--- config.mk ---
export PLATFORM = ihp-sg13g2
export DESIGN_NAME = panel_loader
export DESIGN_NICKNAME = d
export VERILOG_FILES = /design/src/rtl/cpu_pkg.sv /design/src/rtl/key_debounce.sv /design/src/rtl/panel_loader.sv
export SDC_FILE = /design/constraint.sdc
export NUM_CORES = 1
export LEC_CHECK = 0
export BUFFER_PORTS_ARGS = -buffer_cell sg13g2_buf_2
export CORE_MARGIN = 17
export CORE_UTILIZATION = 45
export DETAILED_ROUTE_END_ITERATION = 7
export PLACE_DENSITY = 0.72
export SYNTH_ARGS = -nofsm -noshare
export SYNTH_HDL_FRONTEND = slang
export SYNTH_HIERARCHICAL = 1
export SYNTH_SLANG_ARGS = --single-unit
export TNS_END_PERCENT = 5
--- constraint.sdc ---
create_clock -name clk -period 1.3 [get_ports clk]
set_input_delay 0.13 -clock clk [delete_from_list [all_inputs] [get_ports clk]]
set_output_delay 0.13 -clock clk [all_outputs]
set_load 0.05 [all_outputs]
--- src/rtl/cpu_pkg.sv ---
// Shared CPU definitions: cpustate encodings, key debounce default and
// panel bus widths. Used by the panel loader and the control unit.
package cpu_pkg;

  localparam int unsigned DEB_CYCLES_DEF = 4;
  localparam int unsigned ADDR_W         = 16;
  localparam int unsigned DATA_W         = 8;

  // CPU state as seen by the control unit's CPUstate input
  typedef enum logic [1:0] {
    CPU_IDLE  = 2'b00,
    CPU_IN    = 2'b01,
    CPU_CHECK = 2'b10,
    CPU_RUN   = 2'b11
  } cpustate_e;

  // Mode-key sequence IDLE -> IN -> CHECK -> RUN -> IDLE
  function automatic cpustate_e next_mode(input cpustate_e s);
    cpustate_e n;
    case (s)
      CPU_IDLE:  n = CPU_IN;
      CPU_IN:    n = CPU_CHECK;
      CPU_CHECK: n = CPU_RUN;
      default:   n = CPU_IDLE;
    endcase
    return n;
  endfunction

endpackage

--- src/rtl/key_debounce.sv ---
// Front-panel key conditioner: 2-flop synchroniser, DEB_CYCLES stability
// filter and one-cycle press pulse on each accepted 0->1 transition.
// Ports:
//   clk, reset   clock, async active-low reset
//   key_i        raw key level, asynchronous to clk
//   press_o      registered one-cycle pulse per debounced press
module key_debounce
  import cpu_pkg::*;
#(
  parameter int unsigned DEB_CYCLES = DEB_CYCLES_DEF
) (
  input  logic clk,
  input  logic reset,
  input  logic key_i,
  output logic press_o
);

  localparam int unsigned CNT_W = (DEB_CYCLES < 2) ? 1 : $clog2(DEB_CYCLES);

  logic             meta_q, sync_q;
  logic             level_q, level_d;
  logic             press_q, press_d;
  logic [CNT_W-1:0] cnt_q, cnt_d;

  // Count consecutive samples that disagree with the accepted level; any
  // agreeing sample restarts the count, so a short glitch never lands.
  always_comb begin
    cnt_d   = '0;
    level_d = level_q;
    press_d = 1'b0;
    if (sync_q != level_q) begin
      if (cnt_q == CNT_W'(DEB_CYCLES - 1)) begin
        level_d = sync_q;
        press_d = sync_q;
      end else begin
        cnt_d = cnt_q + CNT_W'(1);
      end
    end
  end

  always_ff @(posedge clk or negedge reset) begin
    if (!reset) begin
      meta_q  <= 1'b0;
      sync_q  <= 1'b0;
      level_q <= 1'b0;
      press_q <= 1'b0;
      cnt_q   <= '0;
    end else begin
      meta_q  <= key_i;
      sync_q  <= meta_q;
      level_q <= level_d;
      press_q <= press_d;
      cnt_q   <= cnt_d;
    end
  end

  assign press_o = press_q;

endmodule

--- src/rtl/panel_loader.sv ---
// Front-panel loader: mode key walks the CPU state IDLE->IN->CHECK->RUN;
// in IN the step key writes switch data to successive addresses, in CHECK
// it walks memory and shows each byte on the LEDs, in RUN the CPU owns memory.
// Ports:
//   clk, reset          clock, async active-low reset
//   mode_key, step_key  raw front-panel buttons, active-high
//   sw_data             data switches
//   mem_rdata           memory read data (one cycle after mem_re/address)
//   cpustate            current CPU state
//   mem_addr/wdata/we/re panel memory access
//   mem_sel             memory port owner, 1 = CPU
//   disp_data           LED byte
module panel_loader
  import cpu_pkg::*;
#(
  parameter int unsigned DEB_CYCLES = DEB_CYCLES_DEF
) (
  input  logic              clk,
  input  logic              reset,
  input  logic              mode_key,
  input  logic              step_key,
  input  logic [DATA_W-1:0] sw_data,
  input  logic [DATA_W-1:0] mem_rdata,
  output logic [1:0]        cpustate,
  output logic [ADDR_W-1:0] mem_addr,
  output logic [DATA_W-1:0] mem_wdata,
  output logic              mem_we,
  output logic              mem_re,
  output logic              mem_sel,
  output logic [DATA_W-1:0] disp_data
);

  logic mode_press, step_press;

  key_debounce #(.DEB_CYCLES(DEB_CYCLES)) u_mode_deb (
    .clk     (clk),
    .reset   (reset),
    .key_i   (mode_key),
    .press_o (mode_press)
  );

  key_debounce #(.DEB_CYCLES(DEB_CYCLES)) u_step_deb (
    .clk     (clk),
    .reset   (reset),
    .key_i   (step_key),
    .press_o (step_press)
  );

  cpustate_e         state_q, state_d;
  logic [ADDR_W-1:0] addr_q, addr_d;
  logic [DATA_W-1:0] wdata_q, wdata_d;
  logic [DATA_W-1:0] disp_q, disp_d;
  logic              we_q, we_d;
  logic              re_q, re_d;
  logic              sel_q, sel_d;

  // Next state, address counter and output registers; mode beats step.
  always_comb begin
    state_d = state_q;
    addr_d  = addr_q;
    wdata_d = wdata_q;
    disp_d  = disp_q;
    we_d    = 1'b0;
    if (mode_press) begin
      state_d = next_mode(state_q);
      if (state_d == CPU_IN || state_d == CPU_CHECK) begin
        addr_d = '0;
      end
    end else begin
      case (state_q)
        CPU_IN: begin
          // Address moves on only after the strobe has gone out with the old value
          if (we_q) begin
            addr_d = addr_q + ADDR_W'(1);
          end
          if (step_press) begin
            we_d    = 1'b1;
            wdata_d = sw_data;
            disp_d  = sw_data;
          end
        end
        CPU_CHECK: begin
          // Track read data continuously so the LEDs follow the current address
          if (re_q) begin
            disp_d = mem_rdata;
          end
          if (step_press) begin
            addr_d = addr_q + ADDR_W'(1);
          end
        end
        default: ;
      endcase
    end
    re_d  = (state_d == CPU_CHECK);
    sel_d = (state_d == CPU_RUN);
  end

  always_ff @(posedge clk or negedge reset) begin
    if (!reset) begin
      state_q <= CPU_IDLE;
      addr_q  <= '0;
      wdata_q <= '0;
      disp_q  <= '0;
      we_q    <= 1'b0;
      re_q    <= 1'b0;
      sel_q   <= 1'b0;
    end else begin
      state_q <= state_d;
      addr_q  <= addr_d;
      wdata_q <= wdata_d;
      disp_q  <= disp_d;
      we_q    <= we_d;
      re_q    <= re_d;
      sel_q   <= sel_d;
    end
  end

  assign cpustate  = state_q;
  assign mem_addr  = addr_q;
  assign mem_wdata = wdata_q;
  assign mem_we    = we_q;
  assign mem_re    = re_q;
  assign mem_sel   = sel_q;
  assign disp_data = disp_q;

endmodule

======== Word-level counts from Yosys, hierarchy flattened ========
Index checks and enable logic that the tools add are counted.
storage, ports and cells
  bits of input ports ..................... 20
  latch bits .............................. 0
  output and inout port bits .............. 37
  memories kept ........................... 0
  bits in read-only memories .............. 0
  bits in registers ....................... 49
  bits in writable memories ............... 0
operators by class
  $add $sub $neg .......................... 3
  eq/ne operators ......................... 15
  shifts and indexed selects .............. 0
  order comparisons ....................... 0
  reduce and logical (&&, ||, !) cells .... 9
  multipliers ............................. 0
  bitwise gates (word level) .............. 1
  divide/modulo/power cells ............... 0
  muxes and demuxes ....................... 22
operator list
  operator                                        count
  two-way mux 16 bit                              4
  case mux 16 bit (2 select lines)                1
  adder 16 x 1 -> 16 bit (second input constant)  1
  two-way mux 8 bit                               2
  case mux 8 bit (2 select lines)                 1
  == test 2 bit (second input constant)           6
  two-way mux 2 bit                               6
  AND reduction 4 bit                             2
  two-way mux 1 bit                               7
  case mux 2 bit (3 select lines)                 1
  adder 2 x 1 -> 2 bit (second input constant)    2
  == test 2 x 1 -> 1 bit (second input constant)  2
  != test 2 bit (second input constant)           2
  AND reduction 2 bit                             2
  != test 3 x 1 -> 1 bit (second input constant)  1
  != test 3 x 2 -> 1 bit (second input constant)  1
  AND reduction 3 bit                             1
  nonzero test 3 bit                              1
  zero test 2 bit                                 1
  != test 1 bit                                   2
  != test 2 x 1 -> 1 bit (second input constant)  1
  nonzero test 2 bit                              1
  logical OR 1 bit                                1
  inverter 1 bit                                  1

======== Depth between registers and ports, before layout ========
Gate-level depths: netlist of the first run.
  depth after elaboration ................. 7
  depth in mapped cells ................... 6
  gate-level depth less buffers ........... 4

======== By module ========
Netlist of the first run, hierarchy kept.
by module, submodules not included
  module        times used  cells each  sequential area each (µm²)  area each (µm²)
  panel_loader  1           159         1,812.6                     3,245.9
  key_debounce  2           14          293.9                       381.0

======== Worst setup path after synthesis of the first run ========
Ideal clock, no wire load.
  path kind ............................... reg-to-reg
  start ................................... register addr_q[0], in the netlist mem_addr[0]
  end ..................................... register addr_q[15], in the netlist mem_addr[15]
  clock period less this slack ............ 1.254 ns
  path buffers ............................ 0
  arrival time ............................ 1.132 ns
  slack ................................... 0.046 ns
  cell stages (with the launch flop) ...... 5
  cell sequence ........................... dfrbpq_1 nand4_1 or2_2 nor4_1 mux2_1
between the ends
  cells in the longest elaborated chain, start to end .. 4
ends and longest elaborated chain
  element                                       line                                    text
  start: declaration                            panel_loader.sv:50                      logic [ADDR_W-1:0] addr_q, addr_d;
  start signal: assignment                      panel_loader.sv:109                     addr_q <= addr_d;
  adder 16 x 1 -> 16 bit (*)                    panel_loader.sv:74, panel_loader.sv:88
  two-way mux 16 bit, on equally long branches  panel_loader.sv:87, panel_loader.sv:73
  case mux 16 bit (2 select lines) (*)          panel_loader.sv:70                      case (state_q)
  two-way mux 16 bit (*)                        panel_loader.sv:64                      if (mode_press) begin
Mark *: on every way between the ends. The rest lies on a longest branch, timed or not. The select of a mux whose other input is x is not followed.
A chain may end at the register's enable or synchronous reset.

======== Final worst setup path of the first run ========
  start ................................... register addr_q[1], in the netlist mem_addr[1]
  end ..................................... register addr_q[11], in the netlist mem_addr[11]
The elaborated chain is that of the path after synthesis.

==> run_results.csv, run 1 <==
group,metric,value,unit
final_layout,fill_cells,464,
sta,fin_tns_setup,0,ps
route,first_pass_iters,4,
cts,htree_levels,3,
worst_hold_path,hold_start,"sw_data[1]",
pwr,powerDensity,917.3,mW/mm^2
pwr,ir_drop,5.120,mV
placed_design,post-dp-hpwl,5373,um
sta,hold_viol_final,0,
critical_path,worst-setup-path-type,"register to register",
flow_run,max-cap-violations,0,
route,num_vias,1563,
floorplanning,coreArea,0.008535,mm^2
logic_synthesis,synth_cells,187,
grt,grt_pass1_vias,1664,
final_layout,drive_above_1_share,0.2904,
logic_synthesis,synthesis.area,0.004008,mm^2
critical_path,worst_setup_path_start_kind,"register",
pwr,p_sw_frac,0.2675,
final_layout,diodes,0,
grt,grt_overflow_total,0,
pwr,p_clk_frac,0.138,
grt,antenna_found_initial,0,
critical_path,r2r_cells,4,
route,ant_nets,0,
route,metal3WireLength,2822,um
sta,grt_setup_unrepaired,"false",
cts,cts-root-buf,"buf_4",
cts,clkTransAtPathRegs,50,ps
critical_path,worstReg2RegStart,"mem_addr[1]",
route,drt_iter0_markers,91,
pwr,power.leakage,258.7,nW
logic_synthesis,yosysUniqueCellTypes,32,
grt,grt_usage,0.06186,
grt,grt_pass1_wl,10980,um
pwr,p_int,0.003220,W
floorplanning,initial_core_util,0.4696,
sta,fin_crit,1193,ps
critical_path,worstSetupEndpointType,"register",
status,status,"completed",
logic_synthesis,synth_ff_type,"dfrbpq_1",
cts,cts_tree,"built",
sta,max_clock_freq,837.9,MHz
route,viasPerCell,5.746,
cts,cts_setup_buffers,0,
logic_synthesis,synth_area_leader_cell,"dfrbpq_1",
cts,cts-buffers-inserted,9,
route,wl_per_cell,25.68,um
logic_synthesis,synth-seq-area-share,0.5989,
sta,drv_slew,0,
final_layout,nNetsFinal,287,
route,drt_wl_total,6985,um
logic_synthesis,ys_top_cells_by_area,"dfrbpq_1 (60%), mux2_1 (15%), nor2_1 (2.2%)",
route,routed-wl-metal4,122,um
cts,postCtsResizedCells,0,
pwr,combPwrFrac,0.257,
logic_synthesis,ys_ff_latch,49,
logic_synthesis,yosysWarnings,5,
worst_hold_path,whs_path_depth,2,
floorplanning,io_pins,57,
route,remaining_drc_errors,0,
placed_design,port_buffers,56,
grt,grt_max_degree,9,
worst_hold_path,hold_end,"mem_wdata[1]",
critical_path,crit_fanout,7,
cts,worstSkewPairLatency,240,ps
logic_synthesis,avgSynthCellArea,21.43,um^2
critical_path,rrSetupSlack,110,ps
sta,max_slew_margin,0.8653,
pwr,p_seq_frac,0.605,
logic_synthesis,synth_top_area_frac,0.5989,
final_layout,syn_to_final_growth,19.56,%
sta,drv_fanout,0,
pwr,power.switching,0.001176,W
floorplanning,std_cell_rows,24,
critical_path,cp.arrival,1310,ps
critical_path,critical_path_required,1420,ps
placed_design,place_congestion,0.4905,
cts,cts_sinks,49,
sta,holdWs,89.70,ps
floorplanning,fp.dieW,128.4,um
critical_path,timing.rr.end,"mem_addr[11]",
floorplanning,die_height,128.4,um
sta,min_period_over_period,0.9180,
worst_hold_path,hp-class,"input pin to register",
route,metal2_length,4040,um
floorplanning,dieArea,0.01648,mm^2
sta,max_slew.worst_pin.slew,337.7,ps
cts,cts_buffer_depth,2,
sta,fin_skew,4.678,ps
sta,setup_viol,0,
logic_synthesis,synth_nets,207,
floorplanning,taps,0,
[worst max-delay path by stage]
stage                 from      endpoint  slack, ps  depth (start not counted)
4_1_cts        mem_addr[1]  mem_addr[11]         90                          4
5_1_grt        mem_addr[1]  mem_addr[11]         10                          4
6_report       mem_addr[1]  mem_addr[11]        110                          4
2_1_floorplan  mem_addr[0]  mem_addr[15]         50                          4
3_5_place_dp   mem_addr[1]  mem_addr[11]        110                          4
3_3_place_gp   mem_addr[1]  mem_addr[13]        160                          4
[state kept, by name, summed over array words and instances, names as in the netlist, 2 cells and up]
signal            count
mem_addr             16
mem_wdata             8
cpustate              2
u_step_deb/cnt_q      2
disp_data             8
u_mode_deb/cnt_q      2
[synthesized netlist by cell type (all sizes together) (2+ instances only)]
library cell  count
dfrbpq           49
mux2             34
nor2             13
inv              11
a21oi             9
nand2             9
nor2b             9
o21ai             7
buf               6
nand3             5
nand3b            5
nor3              5
xnor2             5
nand4             4
or3               3
a21o              2
a22oi             2
and2              2
nand2b            2
[cells in the final DEF, fill, tap and decap left out]
cell and n:
or2_2 1, o21ai_1 7, mux2_1 34, nand2_1 7, nand3b_1 5, nor2_1 12, and3_1 1, nor3_2 1
nand2_2 2, nand2b_1 2, nor2b_2 1, nor2b_1 8, a22oi_1 2, xnor2_1 5, nor2_2 1, and2_1 2
nor4_1 1, buf_4 9, a21o_1 2, buf_2 62, and4_1 1, a21oi_2 1, or3_2 1, buf_1 11
xor2_1 1, or3_1 2, dlygate4sd3_1 2, nand4_1 4, inv_1 18, nand3_1 5, dfrbpq_1 49, nor3_1 4
a21oi_1 8
[metal layers]
layer,vias up,global-route usage,part of all wire
Metal3,17,0.09163,0.40
Metal4,0,0,0.017
Metal2,691,0.1645,0.58
Metal1,855,-,-
Metal5,-,0,0
[through the flow]
stage	total power, W	utilization	area (um^2)	setup slack (ps)	instances
2_1_floorplan	0.003478	-	4008	45.70	187
3_3_place_gp	0.003805	0.5378	4590	164.7	254
3_5_place_dp	0.003827	0.5378	4590	113.9	254
4_1_cts	0.004438	0.5614	4792	92.13	272
5_1_grt	0.004575	0.5614	4792	12.80	272
6_report	0.004396	0.5614	4792	106.6	272
[final cells by class]
class                      count  area, um^2  area share
clock inverter                 7       38.10    0.007952
inverter                      11       59.88     0.01250
multi-input combinational    121        1488      0.3105
timing repair buffer          75       675.0      0.1409
clock buffer                   9       130.6     0.02726
sequential                    49        2400      0.5009
[worst max-delay path, cell delays in order, from the launching register on]
cell	delay, ps
dfrbpq_1	260
nand4_1	210
nor3_2	250
nand4_1	200
mux2_1	160
[cells by family (layout without fill, tap and decap cells)]
kind of cell / Yosys count / count (layout) / share of synthesized area
compound gates: 20 / 20 / 0.04933
flops: 49 / 49 / 0.5989
simple gates: 61 / 61 / 0.1462
mux: 34 / 34 / 0.1539
xor+xnor: 6 / 6 / 0.02173
buf+inv: 17 / 102 / 0.02988
[timing repair]
item                       in CTS  in global routing
hold buffers                    2                  0
hold endpoints to repair        2                  0
setup endpoints to repair       0                  1
[power by group through the flow]
stage | registers, W | logic [W] | clock network (W)
floorplan | 0.00310 | 0.000382 | 0
global placement | 0.00268 | 0.00112 | 0
detailed placement | 0.00269 | 0.00113 | 0
CTS | 0.00267 | 0.00115 | 0.000626
global route | 0.00269 | 0.00120 | 0.000682
finish | 0.00266 | 0.00113 | 0.000605
No activity file was read; power rests on OpenSTA's default activity.
==> run 2: changes to the inputs <==
--- a/config.mk
+++ b/config.mk
@@ -9,6 +9,7 @@
 export CORE_MARGIN = 17
 export CORE_UTILIZATION = 45
 export DETAILED_ROUTE_END_ITERATION = 7
+export GPL_TIMING_DRIVEN = 0
 export PLACE_DENSITY = 0.72
 export SYNTH_ARGS = -nofsm -noshare
 export SYNTH_HDL_FRONTEND = slang
==> run 2 against run 1 <==
Global-route usage about the same; sequential power about the same; die area unchanged; clock-buffer cell count unchanged; register-to-register slack worse by 40 ps; first-iteration DRC count up 1.1%; via count up 0.51%; clock power up 1%; combinational power up 5%; critical endpoint is now mem_addr[7]; largest power group unchanged; highest routed layer unchanged.
==> run_results.csv, run 2 (synthesis results as in run 1) <==
group,metric,value,unit
final_layout,fin_cells,280,
critical_path,worst-setup-path-type,"register to register",
critical_path,worstSetupEndpointType,"register",
route,drt_iter0_markers,92,
cts,cts-buffers-inserted,9,
final_layout,mostFrequentLayoutCells,"buf_2 (58), dfrbpq_1 (49), mux2_1 (34)",
worst_hold_path,hp-class,"input pin to register",
route,ant_nets,0,
critical_path,worst_setup_path_start_kind,"register",
route,wl_per_cell,26.04,um
floorplanning,fp.dieW,128.4,um
sta,drv_fanout,0,
placed_design,dp.cells,259,
critical_path,r2r_cells,7,
pwr,power.leakage,255.3,nW
final_layout,layout_commonest_cell,"buf_2",
sta,hold_viol_final,0,
cts,htree_levels,3,
final_layout,diodes,0,
placed_design,port_buffers,56,
cts,clkTransAtPathRegs,50,ps
floorplanning,std_cell_rows,24,
sta,setup_viol,0,
grt,grt_pass1_wl,11080,um
route,first_pass_iters,4,
pwr,ir_drop,8.048,mV
cts,cts_tree,"built",
floorplanning,io_pins,57,
placed_design,place_congestion,0.4900,
grt,grt_overflow_total,0,
critical_path,crit_fanout,8,
critical_path,cp.arrival,1350,ps
cts,cts_sinks,49,
critical_path,slowest_delay,190,ps
worst_hold_path,whs_path_depth,2,
floorplanning,die_height,128.4,um
route,drt_wl_total,7291,um
grt,grt_max_degree,9,
placed_design,post-dp-hpwl,5611,um
pwr,powerDensity,904.7,mW/mm^2
final_layout,drive_above_1_share,0.2929,
sta,max_clock_freq,812.7,MHz
critical_path,worstPathCellList,"buf_4 -> buf_4 -> nand3b_1 -> a21o_2 -> buf_1 -> nor3_1 -> mux2_1",
placed_design,dpl_cell_area,0.004632,mm^2
cts,cts_buffer_depth,2,
final_layout,final_cell_area,0.004906,mm^2
route,viasPerCell,5.611,
final_layout,nNetsFinal,295,
sta,drv_slew,0,
critical_path,crit_slowest_cell,"dfrbpq_1",
critical_path,path_common_cell,"buf_4",
sta,min_period_over_period,0.9465,
cts,cts-root-buf,"buf_4",
grt,antenna_found_initial,0,
final_layout,syn_to_final_growth,22.41,%
floorplanning,initial_core_util,0.4696,
flow_run,max-cap-violations,0,
grt,grt_pass1_vias,1684,
floorplanning,taps,0,
critical_path,critical_path_required,1420,ps
sta,grt_setup_unrepaired,"true",
floorplanning,dieArea,0.01648,mm^2
sta,max_slew.worst_pin.slew,245.3,ps
cts,worstSkewPairLatency,230,ps
route,num_vias,1571,
sta,fin_crit,1231,ps
sta,fin_skew,6.015,ps
grt,grt_usage,0.06212,
final_layout,largest_reg_flops,16,
sta,max_slew_margin,0.9022,
floorplanning,coreArea,0.008535,mm^2
route,remaining_drc_errors,0,
status,status,"completed",
run 2: changes by cell type in the layout (fill, tap and decap cells not counted), sizes merged:
cell,before,now
buf,82,90
run 2: final timing paths:
kind	from	to	slack, ps
max	cpustate[1]	mem_addr[7]	70
min	sw_data[1]	mem_wdata[1]	100
max reg2reg	cpustate[1]	mem_addr[7]	70
min reg2reg	u_mode_deb/meta_q	u_mode_deb/sync_q	200
max in group asynchronous	reset	mem_wdata[0]	380
min in group asynchronous	reset	u_mode_deb/press_o	370
run 2: area by class of cell:
type / count / area, um^2
fillers: 453 / 3629
flip-flops and latches: 49 / 2400
inverters: 11 / 59.88
repair buffers: 77 / 727.6
multi-input cells: 121 / 1490
plain buffers: 6 / 59.88
clock buffers: 9 / 130.6
clock inverters: 7 / 38.10
run 2: timing repair:
item / CTS / global route
setup endpoints to repair: 10 / 12
pin swaps: 3 / 4
hold buffers: 2 / 0
setup buffers: 1 / 2
gates resized for setup: 5 / 4
endpoints found under the hold margin: 2 / 0
run 2: critical path: cells and delay by family (launching register included):
family,cells,cell delay [ps]
multiplexers,1,180
AO/OA/AOI/OAI,1,180
AND/OR/NAND/NOR,2,270
buffers and inverters,3,290
flip-flops,1,190
run 2: report_power, final:
part           internal (W)  switching (W)  total [W]
registers           0.00251       0.000128    0.00264
logic              0.000460       0.000725    0.00119
clock network      0.000272       0.000341   0.000612
run 2: routing by layer:
metal,part of all wire,global-route usage,vias up,wire [um]
Metal4,0.012,0,0,84
Metal3,0.41,0.09075,16,2969
Metal1,-,-,864,-
Metal5,0,0,-,0
Metal2,0.58,0.1668,691,4236
run 2: through the flow:
step                      hold WS (ps)  setup slack (ps)  power (W)  utilization  setup TNS, ps
after floorplan                  162.2             45.70   0.003478            -              0
after global placement           184.0             101.8   0.003797       0.5291              0
after detailed placement         188.0            -121.2   0.003857       0.5427         -641.2
after CTS                        84.62             13.94   0.004475       0.5687              0
after global routing             82.15            -12.24   0.004616       0.5748         -26.37
final                            97.51             69.50   0.004438       0.5748              0
==> run 3: changes to the inputs <==
--- a/config.mk
+++ b/config.mk
@@ -6,13 +6,12 @@
 export NUM_CORES = 1
 export LEC_CHECK = 0
 export BUFFER_PORTS_ARGS = -buffer_cell sg13g2_buf_2
-export CORE_MARGIN = 17
+export CORE_MARGIN = 22
 export CORE_UTILIZATION = 45
 export DETAILED_ROUTE_END_ITERATION = 7
 export GPL_TIMING_DRIVEN = 0
 export PLACE_DENSITY = 0.72
 export SYNTH_ARGS = -nofsm -noshare
 export SYNTH_HDL_FRONTEND = slang
-export SYNTH_HIERARCHICAL = 1
 export SYNTH_SLANG_ARGS = --single-unit
 export TNS_END_PERCENT = 5
==> run 3 against run 2 <==
Sequential power is 3% higher; largest power group unchanged; hold slack better by 2.6 ps; power grew 3.4%; clock power is essentially flat; die area up 19%; highest routed layer unchanged; combinational power up 6%; worst setup slack improved by 1.1 ps; first-iteration DRC count up 29%.
==> run_results.csv, run 3 <==
group,metric,value,unit
status,status,"completed",
grt,grt_max_degree,9,
sta,drv_slew,0,
logic_synthesis,synth_area_leader_cell,"dfrbpq_1",
logic_synthesis,yosysWarnings,1,
cts,cts_sinks,49,
cts,cts_buffer_depth,2,
final_layout,nNetsFinal,306,
logic_synthesis,synth_top_area_frac,0.5805,
critical_path,cp.arrival,1320,ps
sta,max_clock_freq,813.4,MHz
final_layout,mostFrequentLayoutCells,"buf_2 (60), dfrbpq_1 (48), mux2_1 (29)",
sta,max_slew_margin,0.9015,
pwr,p_int,0.003305,W
logic_synthesis,ys_top_cells_by_area,"dfrbpq_1 (58%), mux2_1 (13%), nand2_1 (2.6%)",
critical_path,worst_setup_path_start_kind,"register",
critical_path,crit_fanout,8,
cts,cts_tree,"built",
pwr,power.leakage,279.4,nW
route,remaining_drc_errors,0,
final_layout,largest_reg_flops,16,
critical_path,path_buf_inv,6,
sta,drv_fanout,0,
route,wl_per_cell,26.12,um
cts,clkTransAtPathRegs,50,ps
pwr,ir_drop,14.17,mV
floorplanning,initial_core_util,0.4581,
placed_design,port_buffers,56,
route,first_pass_iters,4,
sta,holdWs,100.1,ps
flow_run,max-cap-violations,0,
logic_synthesis,synthTopCellsByCount,"dfrbpq_1 (49), mux2_1 (29), nand2_1 (15)",
critical_path,rrSetupSlack,70,ps
final_layout,multi_input_area,0.001539,mm^2
critical_path,worst-setup-path-type,"register to register",
cts,cts-buffers-inserted,9,
critical_path,timing.rr.end,"mem_addr[9]",
critical_path,critical_path_required,1390,ps
route,viasPerCell,5.814,
final_layout,layout_commonest_cell,"buf_2",
worst_hold_path,hold_start,"sw_data[0]",
logic_synthesis,synth_cells,198,
critical_path,crit_slowest_cell,"dfrbpq_2",
logic_synthesis,synthesis.area,0.004135,mm^2
final_layout,seqCellArea,0.002402,mm^2
critical_path,worstReg2RegStart,"u_mode_deb.press_o",
critical_path,worstPathCellList,"buf_8 -> buf_8 -> nor2b_2 -> a22oi_1 -> buf_4 -> buf_8 -> buf_4 -> buf_8 -> or4_1 -> o21ai_1",
logic_synthesis,yosysUniqueCellTypes,29,
grt,grt_pass1_vias,1794,
route,drt_wl_total,7600,um
pwr,p_seq_frac,0.593,
placed_design,dp.cells,272,
pwr,combPwrFrac,0.274,
floorplanning,taps,0,
pwr,p_clk_frac,0.133,
logic_synthesis,ys_ff_latch,49,
critical_path,path_common_cell,"buf_8",
floorplanning,fp.dieW,139.9,um
sta,max_slew.worst_pin.slew,246.9,ps
route,num_vias,1692,
critical_path,worstSetupEndpointType,"register",
pwr,power.switching,0.001283,W
sta,hold_viol_final,0,
logic_synthesis,synth-seq-area-share,0.5805,
critical_path,critPathTopFamily,"buffers and inverters",
logic_synthesis,synth_ff_type,"dfrbpq_1",
sta,fin_skew,3.936,ps
floorplanning,io_pins,57,
final_layout,final_cell_area,0.005060,mm^2
placed_design,post-dp-hpwl,5862,um
final_layout,syn_to_final_growth,22.38,%
final_layout,fin_cells,291,
logic_synthesis,synth_nets,218,
logic_synthesis,synth.most_common_cell,"dfrbpq_1",
floorplanning,dieArea,0.01956,mm^2
floorplanning,coreArea,0.009027,mm^2
grt,grt_pass1_wl,11930,um
route,drt_iter0_markers,119,
floorplanning,std_cell_rows,25,
grt,antenna_found_initial,0,
sta,setup_viol,0,
logic_synthesis,avgSynthCellArea,20.88,um^2
critical_path,r2r_cells,10,
placed_design,place_congestion,0.5080,
final_layout,fill_cells,479,
critical_path,slowest_delay,200,ps
sta,fin_crit,1229,ps
grt,grt_usage,0.05587,
worst_hold_path,whs_path_depth,2,
final_layout,drive_above_1_share,0.2955,
floorplanning,die_height,139.9,um
placed_design,dpl_cell_area,0.004774,mm^2
cts,cts-root-buf,"buf_4",
worst_hold_path,hp-class,"input pin to register",
sta,grt_setup_unrepaired,"false",
final_layout,diodes,0,
cts,worstSkewPairLatency,230,ps
sta,min_period_over_period,0.9457,
pwr,powerDensity,906.6,mW/mm^2
grt,grt_overflow_total,0,
worst_hold_path,hold_end,"mem_wdata[0]",
pwr,p_sw_frac,0.2796,
cts,htree_levels,3,
route,ant_nets,0,
## run 3: final cells by class
class / count / area share
clock buffer: 9 / 0.02582
sequential: 49 / 0.4747
multi-input combinational: 130 / 0.3041
timing repair buffer: 77 / 0.1470
inverter: 8 / 0.008605
buffer: 11 / 0.03227
clock inverter: 7 / 0.007530
## run 3: layer usage
layer	global-route usage	up-vias	wire length (um)
Metal1	-	912	-
Metal3	0.08036	24	3122
Metal4	0.001205	0	139
Metal5	0	-	0
Metal2	0.1508	756	4338
## run 3: what timing repair did
| item | in CTS | in global routing |
|---|---|---|
| setup buffers | 0 | 1 |
| hold buffers | 2 | 0 |
| hold endpoints to repair | 2 | 0 |
| pin swaps | 0 | 1 |
| resized for setup | 9 | 6 |
| setup endpoints to repair | 22 | 18 |
## run 3: stage by stage
| step | util | setup slack [ps] | total power [W] | TNS (ps) |
|---|---|---|---|---|
| 2_1_floorplan | - | 121.0 | 0.003596 | 0 |
| 3_3_place_gp | 0.5144 | 215.1 | 0.003956 | 0 |
| 3_5_place_dp | 0.5288 | -264.0 | 0.003999 | -2917 |
| 4_1_cts | 0.5546 | 11.80 | 0.004617 | 0 |
| 5_1_grt | 0.5606 | 0.7814 | 0.004779 | 0 |
| 6_report | 0.5606 | 70.62 | 0.004588 | 0 |
## run 3: cells by family (layout without fill, tap and decap cells)
group                     count (synthesis)  count (layout)  synth area share
buffers and inverters                    19             112           0.05002
and+or+nand+nor                          73              73            0.1689
DFF                                      49              49            0.5805
muxes                                    29              29            0.1272
xor gates and xnor gates                  6               6           0.02106
AOI/OAI and AO/OA                        22              22           0.05221
## run 3: worst max-delay path by stage
stage	from	endpoint	slack, ps	cells after the start
detailed placement	u_mode_deb.press_o	mem_addr[9]	-260	10
finish	u_mode_deb.press_o	mem_addr[9]	70	10
global route	mem_addr[4]	mem_addr[13]	0.8	6
global placement	mem_addr[0]	mem_addr[11]	220	5
floorplan	mem_addr[4]	mem_addr[15]	120	5
CTS	u_mode_deb.press_o	mem_addr[9]	10	10
## run 3: worst register-to-register path, delay by kind of cell (launching register included)
kind	cells	stage delay [ps]
AO/OA/AOI/OAI	2	130
AND/OR/NAND/NOR	2	260
buffers and inverters	6	510
flip-flops	1	200
## run 3: power by group through the flow
stage                     combinational [W]  sequential, W  clock, W
after floorplan                    0.000402        0.00319         0
after global placement              0.00122        0.00274         0
after detailed placement            0.00125        0.00275         0
after CTS                           0.00126        0.00272  0.000630
after global routing                0.00133        0.00275  0.000693
final                               0.00126        0.00272  0.000609
